Note: the PDK is modified. The flow below ran on ASAP7 with modified .lib files, in which the cells' delays, pin capacitances and power were randomly rescaled. The results are therefore not those of the original ASAP7. The other PDK files (.lef, .gds, wire RC) are unchanged.

===== config.mk =====
export PLATFORM = asap7
export DESIGN_NAME = labs_energy_iter
export DESIGN_NICKNAME = d
export VERILOG_FILES = /design/src/rtl/labs_energy_iter.sv
export SDC_FILE = /design/constraint.sdc
export NUM_CORES = 1
export LEC_CHECK = 0
export ABC_AREA = 0
export BUFFER_PORTS_ARGS = -buffer_cell BUFx3_ASAP7_75t_R
export CAP_MARGIN = 10
export CELL_PAD_IN_SITES_DETAIL_PLACEMENT = 1
export CELL_PAD_IN_SITES_GLOBAL_PLACEMENT = 1
export CORE_AREA = 1.5 1.5 20.1 20.3
export CORNER = TC
export DETAILED_ROUTE_END_ITERATION = 6
export DIE_AREA = 0 0 21.6 21.8
export PLACE_DENSITY = 0.74
export SYNTH_ARGS = -nofsm -noshare
export SYNTH_HDL_FRONTEND = slang
export SYNTH_SLANG_ARGS = --single-unit
export TC_NLDM_LIB_FILES = /design/modified/asap7sc7p5t_AO_RVT_TT_nldm_211120.lib /design/modified/asap7sc7p5t_INVBUF_RVT_TT_nldm_220122.lib /design/modified/asap7sc7p5t_OA_RVT_TT_nldm_211120.lib /design/modified/asap7sc7p5t_SIMPLE_RVT_TT_nldm_211120.lib /design/modified/asap7sc7p5t_SEQ_RVT_TT_nldm_220123.lib

===== constraint.sdc =====
# times in ps, capacitances in fF
create_clock -name clk -period 3520 [get_ports clk]
set_input_delay 1056 -clock clk [delete_from_list [all_inputs] [get_ports clk]]
set_output_delay 1056 -clock clk [all_outputs]
set_load 1 [all_outputs]

===== src/rtl/labs_energy_iter.sv =====
// labs_energy_iter: iterative LABS (low-autocorrelation binary sequence) energy
// evaluator. A candidate sequence is accepted in IDLE, one aperiodic
// autocorrelation lag C_k is evaluated per cycle in CALC, and the summed
// energy E = sum C_k^2 is held in DONE until the downstream takes it.
// The lowest energy seen since reset or clear_best is tracked on the side.
module labs_energy_iter #(
    parameter int MAX_N   = 16,
    parameter int E_WIDTH = 20,
    parameter int N_W     = $clog2(MAX_N + 1)
) (
    input  logic               clk,
    input  logic               rst,
    input  logic [MAX_N-1:0]   i_seq,
    input  logic [N_W-1:0]     i_n,
    input  logic               i_valid,
    output logic               i_ready,
    output logic [MAX_N-1:0]   o_seq,
    output logic [N_W-1:0]     o_n,
    output logic [E_WIDTH-1:0] o_e,
    output logic               o_valid,
    input  logic               o_ready,
    input  logic               clear_best,
    output logic [E_WIDTH-1:0] best_e,
    output logic [MAX_N-1:0]   best_seq,
    output logic [N_W-1:0]     best_n,
    output logic               best_valid
);

    localparam int CW = N_W + 2;

    typedef enum logic [1:0] {
        IDLE = 2'd0,
        CALC = 2'd1,
        DONE = 2'd2
    } state_t;

    state_t state_r;
    state_t state_nxt_s;

    logic [MAX_N-1:0]   seq_r;
    logic [N_W-1:0]     n_r;
    logic [N_W-1:0]     k_r;
    logic [E_WIDTH-1:0] acc_r;
    logic               o_valid_r;

    logic [E_WIDTH-1:0] best_e_r;
    logic [MAX_N-1:0]   best_seq_r;
    logic [N_W-1:0]     best_n_r;
    logic               best_valid_r;

    logic                  accept_s;
    logic [N_W-1:0]        n_eff_s;
    logic [MAX_N-1:0]      in_mask_s;
    logic [MAX_N-1:0]      seq_in_s;
    logic [N_W-1:0]        nk_s;
    logic [MAX_N-1:0]      lag_mask_s;
    logic [MAX_N-1:0]      diff_s;
    logic [N_W-1:0]        pc_s;
    logic signed [CW-1:0]  c_s;
    logic signed [2*CW-1:0] csq_s;
    logic [E_WIDTH-1:0]    acc_nxt_s;
    logic                  last_lag_s;
    logic                  enter_done_s;
    logic [E_WIDTH-1:0]    result_e_s;
    logic [MAX_N-1:0]      result_seq_s;
    logic [N_W-1:0]        result_n_s;

    // Number of set bits in a sequence-wide vector.
    function automatic logic [N_W-1:0] popcount(input logic [MAX_N-1:0] v);
        logic [N_W-1:0] cnt;
        cnt = {N_W{1'b0}};
        for (int i = 0; i < MAX_N; i++) begin
            cnt = cnt + {{(N_W-1){1'b0}}, v[i]};
        end
        return cnt;
    endfunction

    // Candidate conditioning: clamp N to MAX_N and zero the bits beyond N.
    always_comb begin
        accept_s = i_valid & i_ready;
        if (i_n > N_W'(MAX_N)) begin
            n_eff_s = N_W'(MAX_N);
        end else begin
            n_eff_s = i_n;
        end
        in_mask_s = {MAX_N{1'b0}};
        for (int i = 0; i < MAX_N; i++) begin
            in_mask_s[i] = (N_W'(i) < n_eff_s);
        end
        seq_in_s = i_seq & in_mask_s;
    end

    // Lag datapath: C_k = (N-k) - 2*mismatches over the N-k overlapping pairs.
    always_comb begin
        nk_s       = n_r - k_r;
        lag_mask_s = {MAX_N{1'b0}};
        for (int i = 0; i < MAX_N; i++) begin
            lag_mask_s[i] = (N_W'(i) < nk_s);
        end
        diff_s     = (seq_r ^ (seq_r >> k_r)) & lag_mask_s;
        pc_s       = popcount(diff_s);
        c_s        = $signed({2'b00, nk_s}) - $signed({1'b0, pc_s, 1'b0});
        csq_s      = c_s * c_s;
        acc_nxt_s  = acc_r + E_WIDTH'($unsigned(csq_s));
        last_lag_s = (k_r == (n_r - N_W'(1)));
    end

    // Result that would be committed on an edge entering DONE.
    always_comb begin
        if (state_r == CALC) begin
            enter_done_s = last_lag_s;
            result_e_s   = acc_nxt_s;
            result_seq_s = seq_r;
            result_n_s   = n_r;
        end else if (state_r == IDLE) begin
            enter_done_s = accept_s & (n_eff_s < N_W'(2));
            result_e_s   = {E_WIDTH{1'b0}};
            result_seq_s = seq_in_s;
            result_n_s   = n_eff_s;
        end else begin
            enter_done_s = 1'b0;
            result_e_s   = {E_WIDTH{1'b0}};
            result_seq_s = {MAX_N{1'b0}};
            result_n_s   = {N_W{1'b0}};
        end
    end

    // FSM state register.
    always_ff @(posedge clk) begin
        if (rst) begin
            state_r <= IDLE;
        end else begin
            state_r <= state_nxt_s;
        end
    end

    // FSM next-state logic.
    always_comb begin
        state_nxt_s = state_r;
        case (state_r)
            IDLE: begin
                if (accept_s) begin
                    if (n_eff_s < N_W'(2)) begin
                        state_nxt_s = DONE;
                    end else begin
                        state_nxt_s = CALC;
                    end
                end else begin
                    state_nxt_s = IDLE;
                end
            end
            CALC: begin
                if (last_lag_s) begin
                    state_nxt_s = DONE;
                end else begin
                    state_nxt_s = CALC;
                end
            end
            DONE: begin
                if (o_ready) begin
                    state_nxt_s = IDLE;
                end else begin
                    state_nxt_s = DONE;
                end
            end
            default: state_nxt_s = IDLE;
        endcase
    end

    // FSM outputs: accept only when idle and not held in reset.
    always_comb begin
        if ((state_r == IDLE) && !rst) begin
            i_ready = 1'b1;
        end else begin
            i_ready = 1'b0;
        end
    end

    // Working registers: latch candidate, accumulate one lag per cycle, hold result.
    always_ff @(posedge clk) begin
        if (rst) begin
            seq_r     <= {MAX_N{1'b0}};
            n_r       <= {N_W{1'b0}};
            k_r       <= N_W'(1);
            acc_r     <= {E_WIDTH{1'b0}};
            o_valid_r <= 1'b0;
        end else begin
            case (state_r)
                IDLE: begin
                    if (accept_s) begin
                        seq_r     <= seq_in_s;
                        n_r       <= n_eff_s;
                        k_r       <= N_W'(1);
                        acc_r     <= {E_WIDTH{1'b0}};
                        o_valid_r <= (n_eff_s < N_W'(2));
                    end
                end
                CALC: begin
                    acc_r <= acc_nxt_s;
                    k_r   <= k_r + N_W'(1);
                    if (last_lag_s) begin
                        o_valid_r <= 1'b1;
                    end
                end
                DONE: begin
                    if (o_ready) begin
                        o_valid_r <= 1'b0;
                    end
                end
                default: o_valid_r <= 1'b0;
            endcase
        end
    end

    // Best-so-far tracker; a new strictly lower result wins, a clear that
    // coincides with a result still keeps that result.
    always_ff @(posedge clk) begin
        if (rst) begin
            best_e_r     <= {E_WIDTH{1'b1}};
            best_seq_r   <= {MAX_N{1'b0}};
            best_n_r     <= {N_W{1'b0}};
            best_valid_r <= 1'b0;
        end else if (enter_done_s &&
                     (clear_best || !best_valid_r || (result_e_s < best_e_r))) begin
            best_e_r     <= result_e_s;
            best_seq_r   <= result_seq_s;
            best_n_r     <= result_n_s;
            best_valid_r <= 1'b1;
        end else if (clear_best) begin
            best_e_r     <= {E_WIDTH{1'b1}};
            best_valid_r <= 1'b0;
        end
    end

    assign o_seq      = seq_r;
    assign o_n        = n_r;
    assign o_e        = acc_r;
    assign o_valid    = o_valid_r;
    assign best_e     = best_e_r;
    assign best_seq   = best_seq_r;
    assign best_n     = best_n_r;
    assign best_valid = best_valid_r;

endmodule


===== asap7_excerpts/config.mk =====
# Some lines of asap7/config.mk
# A value set with ?= is a default, which the design's own settings replace.
export DONT_USE_CELLS          = *x1p*_ASAP7* *xp*_ASAP7*
export DONT_USE_CELLS          += SDF* ICG*
export IO_PLACER_H             ?= M4
export IO_PLACER_V             ?= M5
export PLACE_DENSITY ?= 0.60
export MIN_ROUTING_LAYER       ?= M2
export MIN_CLK_ROUTING_LAYER   ?= M4
export MAX_ROUTING_LAYER       ?= M7

===== asap7_excerpts/tech.lef =====
# Some lines of asap7/lef/asap7_tech_1x_201209.lef
LAYER M2
  TYPE ROUTING ;
  DIRECTION HORIZONTAL ;
  WIDTH 0.018 ;
  PITCH 0.045 0.036 ;
END M2
LAYER M3
  TYPE ROUTING ;
  DIRECTION VERTICAL ;
  PITCH 0.036 ;
  WIDTH 0.018 ;
END M3
LAYER M4
  TYPE ROUTING ;
  DIRECTION HORIZONTAL ;
  PITCH 0.048 ;
  WIDTH 0.024 ;
END M4
LAYER M5
  TYPE ROUTING ;
  DIRECTION VERTICAL ;
  PITCH 0.048 ;
  WIDTH 0.024 ;
END M5
LAYER M6
  TYPE ROUTING ;
  DIRECTION HORIZONTAL ;
  PITCH 0.064 ;
  WIDTH 0.032 ;
END M6
LAYER M7
  TYPE ROUTING ;
  DIRECTION VERTICAL ;
  PITCH 0.064 ;
  WIDTH 0.032 ;
  TYPE ROUTING ;
  DIRECTION VERTICAL ;
END M7
# Some lines of asap7/lef/asap7sc7p5t_28_R_1x_220121a.lef
SITE asap7sc7p5t
  CLASS CORE ;
  SIZE 0.054 BY 0.270 ;
END asap7sc7p5t

===== asap7_excerpts/setRC.tcl =====
# Some lines of asap7/setRC.tcl
# Resistance in kohm and capacitance in fF, per um of wire. Final timing uses extracted values instead.
set_layer_rc -layer M2 -resistance 4.62311E-02 -capacitance 1.84542E-01
set_layer_rc -layer M3 -resistance 3.63251E-02 -capacitance 1.53955E-01
set_layer_rc -layer M4 -resistance 2.03083E-02 -capacitance 1.89434E-01
set_layer_rc -layer M5 -resistance 1.93005E-02 -capacitance 1.71593E-01
set_layer_rc -layer M6 -resistance 1.18619E-02 -capacitance 1.76146E-01
set_layer_rc -layer M7 -resistance 1.25311E-02 -capacitance 1.47030E-01
set_wire_rc -signal -resistance 3.23151E-02 -capacitance 1.73323E-01
set_wire_rc -clock -resistance 5.13971E-02 -capacitance 1.44549E-01

===== asap7_excerpts/modified/cells.lib =====
/* Modified .lib (not the original ASAP7 values) */
/* Excerpt of the modified library that the flow read. It holds, for a selection of cell families,
   the type with the most total area after synthesis of run 1. Some cells of the worst setup path
   after layout of run 1 are included. Some of that path's arcs have their delay table, with only
   the index points near the path's slews and loads. Where several tables fit an arc's edges, the
   slowest sets its delay; tables that set no delay on this path are left out. Further tables are
   examples, with their first few index points only. All files have the units and conditions of the
   first. Other cells, attributes and tables are omitted. */
/* /design/modified/asap7sc7p5t_AO_RVT_TT_nldm_211120.lib (modified) */
library (asap7sc7p5t_AO_RVT_TT_nldm_211120) {
  delay_model : table_lookup;
  capacitive_load_unit (1,ff);
  leakage_power_unit : "1pW";
  time_unit : "1ps";
  voltage_unit : "1V";
  nom_voltage : 0.7;
  lu_table_template (delay_template_7x7_x1) {
    variable_1 : input_net_transition;
    variable_2 : total_output_net_capacitance;
  }
  cell (AO21x1_ASAP7_75t_R) {
    area : 0.08748;
    leakage_power () {
      value : 226.893;
    }
    pin (Y) {
      direction : output;
      function : "(A1 * A2) + (B)";
    }
    pin (A1) {
      direction : input;
      capacitance : 0.66167;
      rise_capacitance : 0.66167;
      fall_capacitance : 0.6515;
    }
    pin (A2) {
      direction : input;
      capacitance : 0.678324;
      rise_capacitance : 0.678324;
      fall_capacitance : 0.677836;
    }
    pin (B) {
      direction : input;
      capacitance : 0.679177;
      rise_capacitance : 0.671767;
      fall_capacitance : 0.679177;
    }
  }
  cell (AO32x1_ASAP7_75t_R) {
    area : 0.11664;
    pin (Y) {
      direction : output;
      function : "(A1 * A2 * A3) + (B1 * B2)";
      timing () {
        related_pin : "B1";
        timing_sense : positive_unate;
        timing_type : combinational;
        when : "(A1 * A2 * !A3 * B2)";
        cell_fall (delay_template_7x7_x1) {
          index_1 ("40, 80, 160");
          index_2 ("0.72, 1.44, 2.88");
          values ( \
            "40.5495, 44.11, 49.9714", \
            "50.9208, 54.6606, 60.8088", \
            "65.3432, 69.3614, 75.7637" \
          );
        }
      }
    }
    pin (A1) {
      direction : input;
      capacitance : 0.597855;
      rise_capacitance : 0.593228;
      fall_capacitance : 0.597855;
    }
    pin (A2) {
      direction : input;
      capacitance : 0.496078;
      rise_capacitance : 0.496078;
      fall_capacitance : 0.491687;
    }
    pin (A3) {
      direction : input;
      capacitance : 0.553739;
      rise_capacitance : 0.553739;
      fall_capacitance : 0.548651;
    }
    pin (B1) {
      direction : input;
      capacitance : 0.527231;
      rise_capacitance : 0.527231;
      fall_capacitance : 0.527214;
    }
    pin (B2) {
      direction : input;
      capacitance : 0.477348;
      rise_capacitance : 0.477348;
      fall_capacitance : 0.470614;
    }
  }
}
/* /design/modified/asap7sc7p5t_INVBUF_RVT_TT_nldm_220122.lib (modified) */
library (asap7sc7p5t_INVBUF_RVT_TT_nldm_211120) {
  lu_table_template (delay_template_7x7_x1) {
    variable_1 : input_net_transition;
    variable_2 : total_output_net_capacitance;
  }
  cell (BUFx2_ASAP7_75t_R) {
    area : 0.0729;
    leakage_power () {
      value : 171.897;
    }
    pin (Y) {
      direction : output;
      function : "A";
    }
    pin (A) {
      direction : input;
      capacitance : 0.678534;
      rise_capacitance : 0.678534;
      fall_capacitance : 0.678472;
    }
  }
  cell (BUFx3_ASAP7_75t_R) {
    area : 0.08748;
    pin (Y) {
      direction : output;
      function : "A";
      timing () {
        related_pin : "A";
        timing_sense : positive_unate;
        timing_type : combinational;
        cell_rise (delay_template_7x7_x1) {
          index_1 ("80, 160");
          index_2 ("5.76, 11.52, 23.04");
          values ( \
            "53.0079, 63.6, 84.2083", \
            "66.148, 76.7642, 97.3016" \
          );
        }
      }
    }
    pin (A) {
      direction : input;
      capacitance : 0.799579;
      rise_capacitance : 0.799579;
      fall_capacitance : 0.799549;
    }
  }
  cell (INVx1_ASAP7_75t_R) {
    area : 0.04374;
    leakage_power () {
      value : 63.9485;
    }
    pin (Y) {
      direction : output;
      function : "!A";
      timing () {
        related_pin : "A";
        timing_sense : negative_unate;
        timing_type : combinational;
        cell_rise (delay_template_7x7_x1) {
          index_1 ("5, 10, 20");
          index_2 ("2.88, 5.76");
          values ( \
            "22.273, 38.5751", \
            "24.7574, 41.0953", \
            "30.2654, 46.4142" \
          );
        }
      }
    }
    pin (A) {
      direction : input;
      capacitance : 0.626127;
      rise_capacitance : 0.626127;
      fall_capacitance : 0.625843;
    }
  }
}
/* /design/modified/asap7sc7p5t_OA_RVT_TT_nldm_211120.lib (modified) */
library (asap7sc7p5t_OA_RVT_TT_nldm_211120) {
  lu_table_template (delay_template_7x7_x1) {
    variable_1 : input_net_transition;
    variable_2 : total_output_net_capacitance;
  }
  power_lut_template (power_template_7x7_x1) {
    variable_1 : input_transition_time;
    variable_2 : total_output_net_capacitance;
  }
  cell (OA211x2_ASAP7_75t_R) {
    area : 0.11664;
    pin (Y) {
      direction : output;
      function : "(A1 * B * C) + (A2 * B * C)";
      timing () {
        related_pin : "A2";
        timing_sense : positive_unate;
        timing_type : combinational;
        cell_rise (delay_template_7x7_x1) {
          index_1 ("80, 160");
          index_2 ("1.44, 2.88");
          values ( \
            "71.9998, 79.0525", \
            "89.3266, 96.6206" \
          );
        }
      }
    }
    pin (A1) {
      direction : input;
      capacitance : 0.575949;
      rise_capacitance : 0.570085;
      fall_capacitance : 0.575949;
    }
    pin (A2) {
      direction : input;
      capacitance : 0.609951;
      rise_capacitance : 0.609648;
      fall_capacitance : 0.609951;
    }
    pin (B) {
      direction : input;
      capacitance : 0.464698;
      rise_capacitance : 0.464698;
      fall_capacitance : 0.457308;
    }
    pin (C) {
      direction : input;
      capacitance : 0.477256;
      rise_capacitance : 0.477256;
      fall_capacitance : 0.46711;
    }
  }
  cell (OA21x2_ASAP7_75t_R) {
    area : 0.10206;
    leakage_power () {
      value : 430.329;
    }
    pin (Y) {
      direction : output;
      function : "(A1 * B) + (A2 * B)";
      internal_power () {
        related_pin : "B";
        when : "(!A1 * A2)";
        rise_power (power_template_7x7_x1) {
          index_1 ("5, 10, 20");
          index_2 ("1.44, 2.88");
          values ( \
            "0.224838, 0.235703", \
            "0.220045, 0.230582", \
            "0.214628, 0.219506" \
          );
        }
      }
    }
    pin (A1) {
      direction : input;
      capacitance : 0.654527;
      rise_capacitance : 0.645631;
      fall_capacitance : 0.654527;
    }
    pin (A2) {
      direction : input;
      capacitance : 0.690171;
      rise_capacitance : 0.68903;
      fall_capacitance : 0.690171;
    }
    pin (B) {
      direction : input;
      capacitance : 0.675732;
      rise_capacitance : 0.675732;
      fall_capacitance : 0.666831;
    }
  }
}
/* /design/modified/asap7sc7p5t_SIMPLE_RVT_TT_nldm_211120.lib (modified) */
library (asap7sc7p5t_SIMPLE_RVT_TT_nldm_211120) {
  lu_table_template (delay_template_7x7_x1) {
    variable_1 : input_net_transition;
    variable_2 : total_output_net_capacitance;
  }
  power_lut_template (power_template_7x7_x1) {
    variable_1 : input_transition_time;
    variable_2 : total_output_net_capacitance;
  }
  cell (AND2x2_ASAP7_75t_R) {
    area : 0.08748;
    leakage_power () {
      value : 338.516;
    }
    pin (Y) {
      direction : output;
      function : "(A * B)";
    }
    pin (A) {
      direction : input;
      capacitance : 0.396327;
      rise_capacitance : 0.396327;
      fall_capacitance : 0.385484;
    }
    pin (B) {
      direction : input;
      capacitance : 0.431584;
      rise_capacitance : 0.43134;
      fall_capacitance : 0.431584;
    }
  }
  cell (AND3x1_ASAP7_75t_R) {
    area : 0.08748;
    pin (Y) {
      direction : output;
      function : "(A * B * C)";
      timing () {
        related_pin : "C";
        timing_sense : positive_unate;
        timing_type : combinational;
        cell_rise (delay_template_7x7_x1) {
          index_1 ("20, 40");
          index_2 ("11.52, 23.04");
          values ( \
            "77.2645, 126.788", \
            "80.7231, 130.243" \
          );
        }
      }
    }
    pin (A) {
      direction : input;
      capacitance : 0.483599;
      rise_capacitance : 0.483064;
      fall_capacitance : 0.483599;
    }
    pin (B) {
      direction : input;
      capacitance : 0.453472;
      rise_capacitance : 0.453472;
      fall_capacitance : 0.443703;
    }
    pin (C) {
      direction : input;
      capacitance : 0.452878;
      rise_capacitance : 0.452878;
      fall_capacitance : 0.442207;
    }
  }
  cell (FAx1_ASAP7_75t_R) {
    area : 0.20412;
    leakage_power () {
      value : 481.669;
    }
    pin (CON) {
      direction : output;
      function : "(!A * !B) + (!A * !CI) + (!B * !CI)";
      timing () {
        related_pin : "CI";
        timing_sense : negative_unate;
        timing_type : combinational;
        when : "(!A * B)";
        cell_rise (delay_template_7x7_x1) {
          index_1 ("40, 80");
          index_2 ("2.88, 5.76");
          values ( \
            "71.4464, 105.876", \
            "91.5402, 126.282" \
          );
        }
      }
    }
    pin (SN) {
      direction : output;
      function : "(A * B * !CI) + (A * !B * CI) + (!A * B * CI) + (!A * !B * !CI)";
    }
    pin (A) {
      direction : input;
      capacitance : 1.88177;
      rise_capacitance : 1.87799;
      fall_capacitance : 1.88177;
    }
    pin (B) {
      direction : input;
      capacitance : 2.05661;
      rise_capacitance : 2.05574;
      fall_capacitance : 2.05661;
    }
    pin (CI) {
      direction : input;
      capacitance : 1.53929;
      rise_capacitance : 1.53707;
      fall_capacitance : 1.53929;
    }
  }
  cell (NAND2x1_ASAP7_75t_R) {
    area : 0.08748;
    leakage_power () {
      value : 139.59;
    }
    pin (Y) {
      direction : output;
      function : "(!A) + (!B)";
      timing () {
        related_pin : "A";
        timing_sense : negative_unate;
        timing_type : combinational;
        cell_fall (delay_template_7x7_x1) {
          index_1 ("80, 160");
          index_2 ("1.44, 2.88");
          values ( \
            "22.7693, 30.1534", \
            "27.8471, 38.2063" \
          );
        }
      }
    }
    pin (A) {
      direction : input;
      capacitance : 1.12881;
      rise_capacitance : 1.12881;
      fall_capacitance : 1.08753;
    }
    pin (B) {
      direction : input;
      capacitance : 1.12898;
      rise_capacitance : 1.12728;
      fall_capacitance : 1.12898;
    }
  }
  cell (NOR2x1_ASAP7_75t_R) {
    area : 0.08748;
    leakage_power () {
      value : 178.897;
    }
    pin (Y) {
      direction : output;
      function : "(!A * !B)";
      timing () {
        related_pin : "A";
        timing_sense : negative_unate;
        timing_type : combinational;
        cell_rise (delay_template_7x7_x1) {
          index_1 ("5, 10");
          index_2 ("0.72, 1.44, 2.88");
          values ( \
            "9.11622, 11.872, 17.301", \
            "10.5931, 13.3707, 18.8279" \
          );
        }
      }
    }
    pin (A) {
      direction : input;
      capacitance : 0.821115;
      rise_capacitance : 0.790269;
      fall_capacitance : 0.821115;
    }
    pin (B) {
      direction : input;
      capacitance : 0.834088;
      rise_capacitance : 0.834088;
      fall_capacitance : 0.832062;
    }
  }
  cell (OR2x2_ASAP7_75t_R) {
    area : 0.08748;
    pin (Y) {
      direction : output;
      function : "(A) + (B)";
      timing () {
        related_pin : "B";
        timing_sense : positive_unate;
        timing_type : combinational;
        cell_fall (delay_template_7x7_x1) {
          index_1 ("10, 20, 40, 80");
          index_2 ("1.44, 2.88");
          values ( \
            "42.6547, 48.7148", \
            "48.3594, 54.4206", \
            "58.881, 65.0332", \
            "73.7293, 80.1562" \
          );
        }
      }
    }
    pin (A) {
      direction : input;
      capacitance : 0.532053;
      rise_capacitance : 0.520231;
      fall_capacitance : 0.532053;
    }
    pin (B) {
      direction : input;
      capacitance : 0.546802;
      rise_capacitance : 0.546802;
      fall_capacitance : 0.545537;
    }
  }
  cell (OR3x1_ASAP7_75t_R) {
    area : 0.08748;
    leakage_power () {
      value : 127.435;
    }
    pin (Y) {
      direction : output;
      function : "(A) + (B) + (C)";
    }
    pin (A) {
      direction : input;
      capacitance : 0.621084;
      rise_capacitance : 0.621084;
      fall_capacitance : 0.618883;
    }
    pin (B) {
      direction : input;
      capacitance : 0.580715;
      rise_capacitance : 0.56883;
      fall_capacitance : 0.580715;
    }
    pin (C) {
      direction : input;
      capacitance : 0.581015;
      rise_capacitance : 0.568022;
      fall_capacitance : 0.581015;
    }
  }
  cell (XNOR2x1_ASAP7_75t_R) {
    area : 0.17496;
    pin (Y) {
      direction : output;
      function : "(A * B) + (!A * !B)";
      timing () {
        related_pin : "B";
        timing_sense : positive_unate;
        timing_type : combinational;
        when : "A";
        cell_fall (delay_template_7x7_x1) {
          index_1 ("10, 20, 40");
          index_2 ("2.88, 5.76");
          values ( \
            "34.6539, 45.87", \
            "39.3246, 50.5529", \
            "47.2193, 58.4449" \
          );
        }
      }
    }
    pin (A) {
      direction : input;
      capacitance : 1.85386;
      rise_capacitance : 1.81336;
      fall_capacitance : 1.85386;
    }
    pin (B) {
      direction : input;
      capacitance : 1.84995;
      rise_capacitance : 1.83664;
      fall_capacitance : 1.84995;
    }
  }
  cell (XNOR2x2_ASAP7_75t_R) {
    area : 0.16038;
    leakage_power () {
      value : 468.343;
    }
    pin (Y) {
      direction : output;
      function : "(A * B) + (!A * !B)";
      internal_power () {
        related_pin : "B";
        when : "!A";
        rise_power (power_template_7x7_x1) {
          index_1 ("5, 10, 20");
          index_2 ("1.44, 2.88");
          values ( \
            "0.920619, 0.935355", \
            "0.913176, 0.927301", \
            "0.902216, 0.91634" \
          );
        }
      }
    }
    pin (A) {
      direction : input;
      capacitance : 1.18664;
      rise_capacitance : 1.18144;
      fall_capacitance : 1.18664;
    }
    pin (B) {
      direction : input;
      capacitance : 1.14722;
      rise_capacitance : 1.14722;
      fall_capacitance : 1.01964;
    }
  }
}
/* /design/modified/asap7sc7p5t_SEQ_RVT_TT_nldm_220123.lib (modified) */
library (asap7sc7p5t_SEQ_RVT_TT_nldm_220123) {
  lu_table_template (delay_template_7x7) {
    variable_1 : input_net_transition;
    variable_2 : total_output_net_capacitance;
  }
  power_lut_template (passive_power_template_7x1) {
    variable_1 : input_transition_time;
  }
  cell (DFFHQNx1_ASAP7_75t_R) {
    area : 0.2916;
    leakage_power () {
      value : 367.579;
    }
    pin (QN) {
      direction : output;
      function : "IQN";
      timing () {
        related_pin : "CLK";
        timing_sense : non_unate;
        timing_type : rising_edge;
        cell_fall (delay_template_7x7) {
          index_1 ("20, 40");
          index_2 ("0.72, 1.44, 2.88");
          values ( \
            "82.667, 91.2486, 104.885", \
            "91.9127, 100.481, 114.115" \
          );
        }
      }
    }
    pin (CLK) {
      direction : input;
      capacitance : 0.398778;
      rise_capacitance : 0.398552;
      fall_capacitance : 0.398778;
      internal_power () {
        when : "(!D * !QN)";
        fall_power (passive_power_template_7x1) {
          index_1 ("5, 10, 20");
          values ( \
            "0.642697, 0.638854, 0.632247" \
          );
        }
      }
    }
    pin (D) {
      direction : input;
      capacitance : 0.46941;
      rise_capacitance : 0.46941;
      fall_capacitance : 0.466793;
    }
    ff (IQN,IQNN) {
      clocked_on : "CLK";
      next_state : "!D";
    }
  }
}

The following results are with the modified .lib, not the original.
-- Yosys cells after proc, flatten, opt, wreduce, memory -nomap -nowiden
Cells that the tools add are included.
- flip-flop bits (word level): 91
- add/subtract/negate cells: 20
- $mul: 1
- order comparisons: 35
- equality and inequality tests: 6
- shift-type cells: 1
- muxes and demuxes: 26
- bitwise operators: 5
- reduce and logical (&&, ||, !) cells: 12
- operators by type and width (kind ; count):
    $lt A4 B5 Y1 const A ; 16
    $mux W20 ; 4
    $add A5 B1 Y5 ; 11
    $lt A3 B5 Y1 const A ; 8
    $pmux W20 S2 ; 1
    $and A16 B16 Y16 ; 2
    $mux W16 ; 2
    $add A20 B14 Y20 ; 1
    $lt A1 B5 Y1 const A ; 4
    $lt A2 B5 Y1 const A ; 4
    $lt A20 B20 Y1 ; 1
    $mux W5 ; 4
    $shr A16 B5 Y16 ; 1
    $xor A16 B16 Y16 ; 1
    $mul A7 B7 Y14 ; 1
    $pmux W5 S2 ; 1
    $mux W1 ; 8
    $mux W2 ; 4
    $sub A5 B6 Y7 ; 1
    $ne A2 B2 Y1 const B ; 3
    $pmux W2 S3 ; 1
    $add A4 B1 Y5 ; 1
    $add A5 B1 Y5 const B ; 1
    $eq A5 B5 Y1 ; 1
    other kinds (18) ; 24

-- Logic depth before layout (Yosys ltp)
Gate-level depths: netlist of run 1.
- word-level depth: 26
- gate-level depth with buffers: 59
- gate-level depth less buffers: 53

-- Worst setup path after synthesis of run 1
Ideal clock, no wire load.
- path kind: register to register
- start point: reg k_r[0]
- end point: reg best_seq_r[13], in the netlist best_seq[13]
- setup time: 34.8 ps
- data arrival time: 3170.6 ps
- required time: 3485.2 ps
- setup slack: 314.6 ps
- stages on the path, launching flop included: 54
- buffers on the path: 7
- clock period less this slack: 3205.4 ps
- cells stage by stage: DFFHQNx1 -> BUFx3 -> INVx2 -> BUFx2 -> NAND2x1 -> FAx1 -> FAx1 -> BUFx2 -> INVx1 -> AND2x2 -> INVx1 -> AOI22x1 -> OR3x1 -> XNOR2x2 -> FAx1 -> INVx1 -> FAx1 -> INVx1 -> [... 18 more ...] -> FAx1 -> OA31x2 -> OR5x1 -> AO21x2 -> OA211x2 -> OR4x2 -> AO21x2 -> AO21x1 -> OR2x2 -> XNOR2x1 -> AO32x1 -> AO22x1 -> AOI22x1 -> AO21x2 -> AND3x1 -> BUFx2 -> BUFx3 -> OA211x2
- word-level cells in the longest chain between the ends: 25
- elaborated cells on any way between the ends: 44
- those cells by class: add/sub: 18; mul: 1; order compare: 17; eq/ne: 1; shift: 1; mux: 2; bitwise: 2; reduce/logical: 2
- ends and longest elaborated chain (item ; line ; source):
    from (decl) ; 42 ; logic [N_W-1:0] k_r;
    from (signal assigned) ; 200 ; k_r <= k_r + N_W'(1);
    $sub A5 B5 Y5 / $shr A16 B5 Y16 (equally long branches) ; 95, 100 ;
    $lt A1 B5 Y1 / $xor A16 B16 Y16 (equally long branches) ; 98, 100 ;
    $and A16 B16 Y16 ; 100 ; diff_s = (seq_r ^ (seq_r >> k_r)) & lag_mask_s;
    $add A1 B1 Y2 ; 73 ; cnt = cnt + {{(N_W-1){1'b0}}, v[i]};
    $add A2 B1 Y3 ; 73 ;
    $add A3 B1 Y4 ; 73 ;
    $add A4 B1 Y5 ; 73 ;
    $add A5 B1 Y5 (11 in a row) ; 73 ;
    $sub A5 B6 Y7 ; 102 ; c_s = $signed({2'b00, nk_s}) - $signed({1'b0, pc_s, 1'b0});
    $mul A7 B7 Y14 ; 103 ; csq_s = c_s * c_s;
    $add A20 B14 Y20 ; 104 ; acc_nxt_s = acc_r + E_WIDTH'($unsigned(csq_s));
    $mux W20 ; 110 ; if (state_r == CALC) begin
    $lt A20 B20 Y1 ; 224 ; (clear_best || !best_valid_r || (result_e_s < best_e_r))) begin
    $logic_or A1 B1 Y1 ; 224 ;
    $logic_and A1 B1 Y1 * ; 223 ; end else if (enter_done_s &&
    to (signal assigned) ; 220 ; best_seq_r <= {MAX_N{1'b0}};
    to (signal assigned) ; 226 ; best_seq_r <= result_seq_s;
    to (decl) ; 47 ; logic [MAX_N-1:0] best_seq_r;
Mark *: on every way between the ends. The rest lies on a longest branch, timed or not.
A chain may end at the register's enable or synchronous reset.

-- Worst setup path in the final report of run 1
- start point: reg k_r[0]
- end point: reg best_seq_r[7], in the netlist best_seq[7]
The elaborated chain is that of the path after synthesis.

-- Cells and area after synthesis of run 1, for the excerpt's cell types
- instances and area (cell type ; count ; area (um^2)):
    DFFHQNx1 ; 91 ; 26.536
    XNOR2x2 ; 52 ; 8.340
    OA21x2 ; 74 ; 7.552
    AO21x1 ; 79 ; 6.911
    AND2x2 ; 66 ; 5.774
    NAND2x1 ; 66 ; 5.774
    INVx1 ; 122 ; 5.336
    OA211x2 ; 44 ; 5.132
    OR3x1 ; 58 ; 5.074
    BUFx2 ; 66 ; 4.811
    FAx1 ; 22 ; 4.491
    AND3x1 ; 48 ; 4.199
    NOR2x1 ; 41 ; 3.587
    AO32x1 ; 22 ; 2.566
    OR2x2 ; 25 ; 2.187
    BUFx3 ; 8 ; 0.700
    XNOR2x1 ; 2 ; 0.350
    other types (30) ; 270 ; 37.062
    all cells ; 1156 ; 136.381

-- Cell delays on the worst setup path of the routed design of run 1
With extracted wires. A load is pins plus wire; the timer also models wire resistance, so a delay can differ from the table's value at that load.
- path kind: register to register
- clock arrival at the launching flip-flop: 96.0 ps
- arc by arc (cell type ; pins ; edges ; wire delay to the input (ps) ; slew at the input (ps) ; output load (fF) ; arc delay (ps) ; output arrival (ps)):
    DFFHQNx1 ; CLK to QN ; rise to fall ; 0.0 ; 36.0 ; 2.07 ; 104.6 ; 200.6
    INVx2 ; A to Y ; fall to rise ; 0.1 ; 49.1 ; 12.88 ; 64.5 ; 265.1
    NAND2x1 ; A to Y ; rise to fall ; 0.5 ; 94.1 ; 1.60 ; 24.5 ; 290.1
    FAx1 ; CI to CON ; fall to rise ; 0.1 ; 41.3 ; 3.88 ; 84.0 ; 374.2
    FAx1 ; CI to CON ; rise to fall ; 0.3 ; 137.2 ; 1.33 ; 69.7 ; 444.2
    FAx1 ; CON to SN ; fall to rise ; 0.0 ; 83.0 ; 1.04 ; 49.5 ; 493.7
    BUFx3 ; A to Y ; rise to rise ; 0.1 ; 90.4 ; 9.36 ; 60.6 ; 554.4
    INVx1 ; A to Y ; rise to fall ; 1.8 ; 46.5 ; 2.05 ; 31.2 ; 587.4
    AND2x2 ; B to Y ; fall to fall ; 0.1 ; 36.0 ; 0.71 ; 30.4 ; 617.9
    INVx1 ; A to Y ; fall to rise ; 0.1 ; 9.6 ; 2.92 ; 24.6 ; 642.6
    AOI22x1 ; B2 to Y ; rise to fall ; 0.3 ; 41.5 ; 0.79 ; 19.5 ; 662.4
    OR3x1 ; A to Y ; fall to fall ; 0.1 ; 22.2 ; 4.91 ; 82.8 ; 745.2
    [... 33 more ...] ; - ; - ; - ; - ; - ; - ; -
    OR4x2 ; D to Y ; fall to fall ; 0.4 ; 27.7 ; 5.23 ; 106.3 ; 2850.8
    AO21x2 ; A2 to Y ; fall to fall ; 1.2 ; 57.0 ; 5.22 ; 47.4 ; 2899.3
    AO21x1 ; A1 to Y ; fall to fall ; 0.7 ; 27.0 ; 2.91 ; 36.1 ; 2936.1
    OR2x2 ; B to Y ; fall to fall ; 0.2 ; 25.9 ; 2.51 ; 55.9 ; 2992.2
    XNOR2x1 ; B to Y ; fall to fall ; 0.2 ; 29.7 ; 2.93 ; 43.3 ; 3035.6
    AO32x1 ; B1 to Y ; fall to fall ; 0.1 ; 40.4 ; 0.69 ; 40.5 ; 3076.2
    AO22x1 ; B1 to Y ; fall to fall ; 0.1 ; 12.5 ; 3.16 ; 38.1 ; 3114.4
    AOI22x1 ; B1 to Y ; fall to rise ; 0.4 ; 32.1 ; 2.05 ; 25.8 ; 3140.6
    AO21x2 ; A2 to Y ; rise to rise ; 0.2 ; 41.1 ; 6.39 ; 43.0 ; 3183.8
    AND3x1 ; C to Y ; rise to rise ; 0.6 ; 36.0 ; 13.20 ; 85.3 ; 3269.8
    BUFx3 ; A to Y ; rise to rise ; 0.9 ; 139.6 ; 16.77 ; 78.5 ; 3349.2
    OA211x2 ; A2 to Y ; rise to rise ; 9.4 ; 84.1 ; 0.62 ; 68.8 ; 3427.4
- data arrival time: 3427.5 ps
- required time: 3594.6 ps
- setup slack: 167.1 ps

The following results are with the modified .lib, not the original.
==> out/metrics.yaml, run 1 <==
status:
  status: "finished, final reports clean"
die:
  start_util: 0.394
  die_y_um: 21.8
  dieWidth_um: 21.6
  fp.dieArea_um2: 471
  ios: 111
  num_rows: 69
  coreArea_um2: 346
global_route:
  grt_max_degree: 47
  grt_overflow_total: 0
  grt_usage: 0.0908
  first_global_vias: 10273
  grt_pass1_wl_um: 5560
critical_path:
  cp_top_family: "adder cells"
  cpMostUsedCell: "FAx1"
  setup.worst_path.start_class: "flop"
  crit_fanout: 21
  max_stage_delay_ps: 162
  r2r_setup_slack_ps: 167
  crit_buf_inv: 13
  r2r_start: "k_r[0]"
  critPathKind: "flop to flop"
  cp.depth: 50
  reg2reg_depth: 50
  crit_start: "k_r[0]"
  slowest_stage: "FAx1"
  r2r_end: "best_seq[7]"
  critPathRequiredTime_ps: 3595
  worstPathArrival_ps: 3428
  critPathCapture: "best_seq[7]"
  crit_path_end_kind: "flop"
detailed_routing:
  vias: 11133
  drc_errors: 0
  vias_per_cell: 8.19
  route.m4.wl_um: 329
  detail-route-antenna-nets: 0
  first_pass_iters: 5
  drtIter0Drc: 273
  routedWlPerCell_um: 2.67
  drt-m2-wl_um: 1450
  m3_length_um: 1770
  wl_um: 3630
yosys:
  synthAdderAreaFrac: 0.0541
  synth_ff_type: "DFFHQNx1"
  synth_seq_cells: 91
  netlist_area_um2: 136
  syn_nets: 1204
  seq_area_frac_synth: 0.195
  synth_compound_area_frac: 0.323
  synthArstFlopShare: 0
  synth_xor_area_frac: 0.0767
  synth_cell_type_count: 47
  yosys.area_share.simple: 0.263
  synth.avg_cell_area_um2: 0.118
  synth_comb_area_leader: "compound AO/OA/AOI/OAI gates"
  ys_warn_count: 1
  synthCells: 1156
sta:
  max_freq_ghz: 0.298
  fin_crit_ps: 3353
  relSlewSlack: 0.182
  rsz0062_at_grt: "false"
  period_share: 0.953
  setup_violations: 0
  worstMarginPinSlew_ps: 262
  drv_slew: 0
  hold_violations: 0
  fin_skew_ps: 7.54
  finalSetupTns_ps: 0
clock_network:
  cts_root_buf: "BUFx4"
  clk_pin_slew_ps: 36
  insertion_delay_ps: 98
  numCtsBuffers: 9
  htree_levels: 3
  hold_buffers: 0
  cts_tree: "done"
  clkSinkCount: 91
  cts.path.max_buffers: 2
cells_and_area:
  syn2layout_area_growth_pct: 7.86
  drive_gt1_frac: 0.403
  nNetsFinal: 1265
  n_antenna_cell: 0
worst_hold_path:
  min_path_type: "flop to flop"
placed_design:
  place_hpwl_um: 2800
  portBuffers: 110
  place_congestion: 0.591
flow_run:
  cap_viol_max_count: 0
[logic make-up after synthesis]
kind of cell	Yosys count
xor+xnor	65
simple gates	386
compound gates	361
buf+inv	209
fa+ha+maj	44
flops	91
[sequential cells by signal (all words and copies together), names as in the netlist]
name	count
best_e	20
o_e	20
best_seq	16
o_seq	16
best_n	5
k_r	5
o_n	5
state_r	2
best_valid	1
o_valid	1
[area by class of cell]
cell class / count / area, um^2
Fill cell: 2270 / 199
Tap cell: 138 / 4.02
Timing Repair Buffer: 129 / 11.4
Multi-Input combinational cell: 856 / 97.7
Inverter: 130 / 5.83
Clock inverter: 5 / 0.379
Clock buffer: 11 / 1.21
Sequential cell: 91 / 26.6
[worst min path at each step]
| stage | from | endpoint | slack (ps) | depth (start not counted) |
|---|---|---|---|---|
| after floorplan | best_seq[0] | best_seq[0] | 87 | 1 |
| after global placement | best_seq[2] | best_seq[2] | 93 | 1 |
| after detailed placement | best_seq[8] | best_seq[8] | 90 | 1 |
| after CTS | best_seq[8] | best_seq[8] | 91 | 1 |
| after global routing | best_seq[8] | best_seq[8] | 93 | 1 |
| final | best_seq[8] | best_seq[8] | 92 | 1 |
[stage by stage]
stage / utilization / setup WS, ps / cell area, um^2 / std cells / hold WS [ps]
after floorplan: - / 315 / 136 / 1156 / 87.3
after global placement: 0.419 / 198 / 145 / 1341 / 93.4
after detailed placement: 0.420 / 119 / 145 / 1343 / 90.4
after CTS: 0.425 / 107 / 147 / 1359 / 91.3
after global routing: 0.425 / 37.8 / 147 / 1360 / 93.5
final: 0.425 / 167 / 147 / 1360 / 92.5
[cell usage after synthesis (all sizes together), types with 11 or more instances]
library cell    n  area [um^2]
INV           130         5.82
OAI21          28         3.27
AOI211         14         2.45
AO32           22         2.57
OR5            11         1.28
AND2           66         5.77
OR3            58         5.07
OR4            34         3.48
OA211          44         5.13
DFFHQN         91         26.5
AO21           84         7.42
NAND3          11         1.76
FA             22         4.49
BUF            79         6.33
XOR2           11         1.76
AOI21          14         1.63
AO22           13         1.71
AND4           23         2.35
XNOR2          54         8.69
NAND2          66         5.77
AOI22          11         1.60
AND3           48         4.20
OA21           74         7.55
MAJ            22         2.89
OR2            25         2.19
NOR2           41         3.59
[per-layer routing]
layer | track usage | up-vias | share of wire
M7 | 0 | - | 0
M5 | 0.0176 | 0 | 0.022
M4 | 0.0249 | 97 | 0.091
M1 | - | 4197 | -
M2 | 0.216 | 6216 | 0.40
M6 | 0 | 0 | 0
M3 | 0.182 | 623 | 0.49
[worst reg2reg max path, delay by kind of cell, from the launching register on]
family                     cells  stage delay [ps]
AOI/OAI and AO/OA             14              645
xor gates and xnor gates       2              102
adders and majority gates     12             1283
buffers and inverters         13              596
DFF                            1              105
and+or+nand+nor                9              601
[cells in the final DEF (no fill, tap or decap), types with 22 or more instances in the layout]
| cell | Yosys | final |
|---|---|---|
| AND2x2 | 66 | 66 |
| AND3x1 | 48 | 48 |
| AND4x1 | 23 | 23 |
| AO21x1 | 79 | 79 |
| AO32x1 | 22 | 22 |
| BUFx3 | 8 | 128 |
| DFFHQNx1 | 91 | 90 |
| FAx1 | 22 | 22 |
| INVx1 | 122 | 122 |
| MAJx2 | 22 | 22 |
| NAND2x1 | 66 | 66 |
| NOR2x1 | 41 | 41 |
| OA211x2 | 44 | 44 |
| OA21x2 | 74 | 74 |
| OAI21x1 | 28 | 28 |
| OR2x2 | 25 | 25 |
| OR3x1 | 58 | 58 |
| OR4x1 | 33 | 33 |
| XNOR2x2 | 52 | 52 |
[repair_timing]
| item | 4_1_cts | 5_1_grt |
|---|---|---|
| gates resized for setup | 0 | 0 |
| setup buffers | 0 | 1 |
| endpoints found under the setup margin | 0 | 25 |
Power of run 1 is left out: the tool's default activity adds up to more than one toggle a clock period on the data nets, which glitch-free logic cannot reach.
==> run 2: changes to the inputs <==
--- a/config.mk
+++ b/config.mk
@@ -5,15 +5,15 @@
 export SDC_FILE = /design/constraint.sdc
 export NUM_CORES = 1
 export LEC_CHECK = 0
-export ABC_AREA = 0
+export ABC_AREA = 1
 export BUFFER_PORTS_ARGS = -buffer_cell BUFx3_ASAP7_75t_R
 export CAP_MARGIN = 10
 export CELL_PAD_IN_SITES_DETAIL_PLACEMENT = 1
 export CELL_PAD_IN_SITES_GLOBAL_PLACEMENT = 1
-export CORE_AREA = 1.5 1.5 20.1 20.3
+export CORE_AREA = 1.5 1.5 20.4 20.6
 export CORNER = TC
 export DETAILED_ROUTE_END_ITERATION = 6
-export DIE_AREA = 0 0 21.6 21.8
+export DIE_AREA = 0 0 21.9 22.1
 export PLACE_DENSITY = 0.74
 export SYNTH_ARGS = -nofsm -noshare
 export SYNTH_HDL_FRONTEND = slang
The following results are with the modified .lib, not the original.
==> run 2 against run 1 <==
  * Count of clock-buffer cells in the layout decreased by 1
  * Worst setup slack gained 330 ps
  * First-iteration DRC count decreased by 22%
  * Largest cell class unchanged
  * Highest routed layer unchanged
==> out/metrics.yaml, run 2 <==
detailed_routing:
  highest_layer: "M5"
  drt-m2-wl_um: 1290
  drc_errors: 0
  vias: 9997
  routedWlPerCell_um: 2.23
  wl_um: 3250
  vias_per_cell: 6.85
  drtIter0Drc: 213
  first_pass_iters: 3
  detail-route-antenna-nets: 0
  m3_length_um: 1710
  route.m4.wl_um: 205
sta:
  fin_skew_ps: 6.84
  drv_slew: 0
  finalSetupTns_ps: 0
  worstMarginPinSlew_ps: 242
  rsz0062_at_grt: "false"
  relSlewSlack: 0.243
  hold_violations: 0
  setup_violations: 0
  max_freq_ghz: 0.331
  period_share: 0.858
  fin_crit_ps: 3022
cells_and_area:
  fill_cells: 2412
  syn2layout_area_growth_pct: 8.10
  final_common_cell: "NOR2x1"
  n_antenna_cell: 0
  drive_gt1_frac: 0.242
  nNetsFinal: 1364
  mostFrequentLayoutCells: "NOR2x1, INVx1, BUFx3"
critical_path:
  critPathCapture: "best_seq[4]"
  cpMostUsedCell: "FAx1"
  critPathKind: "flop to flop"
  critPathRequiredTime_ps: 3593
  setup.worst_path.start_class: "flop"
  worstPathArrival_ps: 3094
  crit_start: "k_r[0]"
  slowest_stage: "FAx1"
  r2r_end: "best_seq[4]"
  max_stage_delay_ps: 172
  reg2reg_depth: 58
  r2r_setup_slack_ps: 498
  crit_path_end_kind: "flop"
  r2r_start: "k_r[0]"
  crit_fanout: 47
yosys:
  netlist_area_um2: 140
  yosys.area.top_type: "NOR2x1"
  synth_most_common_cell: "NOR2x1"
  synthArstFlopShare: 0
  seq_area_frac_synth: 0.189
  ys_top_cells_by_area: "NOR2x1, DFFHQNx1, NOR3x1, INVx1, AOI211x1"
  syn_nets: 1285
  synth.avg_cell_area_um2: 0.114
  ys_warn_count: 1
  synth_cell_type_count: 38
  synth_seq_cells: 91
  synth_common_cells: "NOR2x1, INVx1, NOR3x1"
  synth_top_area_share: 0.196
  synth_ff_type: "DFFHQNx1"
  synthCells: 1237
status:
  status: "finished, final reports clean"
global_route:
  grt_overflow_total: 0
  grt_usage: 0.0823
  first_global_vias: 9938
  grt_max_degree: 48
  grt_pass1_wl_um: 5160
die:
  num_rows: 70
  fp.dieArea_um2: 484
  ios: 111
  start_util: 0.394
  dieWidth_um: 21.9
  coreArea_um2: 356
  die_y_um: 22.1
clock_network:
  numCtsBuffers: 9
  cts.path.max_buffers: 2
  clkSinkCount: 91
  cts_tree: "done"
  cts_resized: 0
  post-cts-setup-buffers: 0
  htree_levels: 3
  insertion_delay_ps: 97
  hold_buffers: 0
  clk_pin_slew_ps: 37
  cts_root_buf: "BUFx4"
placed_design:
  place_hpwl_um: 2620
  portBuffers: 110
  place_congestion: 0.568
flow_run:
  cap_viol_max_count: 0
worst_hold_path:
  min_path_type: "flop to flop"
run 2: cell count changes after synthesis, moves of 22 or more:
cell     delta
OR2x2      -23
BUFx2      -31
OA211x2    -34
AND4x1     -22
NOR3x1    +114
OR4x1      -31
INVx1      +67
OR3x1      -49
AO21x1     -27
XNOR2x2    -44
OAI21x1    -27
OA21x2     -39
AOI21x1    +30
NOR2x1    +273
run 2: worst min path at each step:
stage,end,from,slack (ps),cells past startpoint
CTS,best_seq[5],best_seq[5],102,3
detailed placement,best_seq[5],best_seq[5],102,3
global route,best_n[1],best_n[1],105,3
finish,best_seq[5],best_seq[5],102,3
floorplan,best_e[11],best_e[11],102,3
global placement,best_seq[6],best_seq[6],102,3
run 2: cell families (layout without fill, tap and decap cells):
kind of cell,count (synthesis),in the layout,share of synthesized area
buffers and inverters,260,343,0.102
flip-flops,91,91,0.189
adder cells (fa/ha/maj),25,25,0.0348
AND/OR/NAND/NOR,622,622,0.460
AO/OA/AOI/OAI,206,206,0.177
XOR/XNOR,33,33,0.0377
run 2: routing by layer:
| layer | GRT usage | vias up |
|---|---|---|
| M6 | 0 | 0 |
| M1 | - | 4038 |
| M5 | 0.0110 | 0 |
| M7 | 0 | - |
| M4 | 0.0229 | 61 |
| M2 | 0.179 | 5557 |
| M3 | 0.183 | 341 |
run 2: critical path: cells and delay by family, from the launching register on:
family	cells	cell delay, ps
adders and majority gates	13	1266
xor gates and xnor gates	1	50
buffers and inverters	18	826
DFF	1	101
AOI/OAI and AO/OA	6	203
and+or+nand+nor	20	510
run 2: layout make-up:
type / instances / area, um^2 / area share
Clock buffer: 10 / 1.12 / 0.00739
Clock inverter: 5 / 0.394 / 0.00259
Tap cell: 140 / 4.08 / 0.0269
Timing Repair Buffer: 119 / 10.4 / 0.0686
Sequential cell: 91 / 26.6 / 0.175
Multi-Input combinational cell: 886 / 99.7 / 0.656
Inverter: 209 / 9.59 / 0.0632
run 2: stage by stage:
| step | instances | area [um^2] | worst slack, ps | utilization | hold slack [ps] |
|---|---|---|---|---|---|
| 2_1_floorplan | 1237 | 140 | 791 | - | 102 |
| 3_3_place_gp | 1445 | 150 | 562 | 0.422 | 102 |
| 3_5_place_dp | 1445 | 150 | 499 | 0.422 | 102 |
| 4_1_cts | 1460 | 152 | 480 | 0.426 | 102 |
| 5_1_grt | 1460 | 152 | 329 | 0.426 | 105 |
| 6_report | 1460 | 152 | 498 | 0.426 | 102 |
Power of run 2 is left out for the same reason.
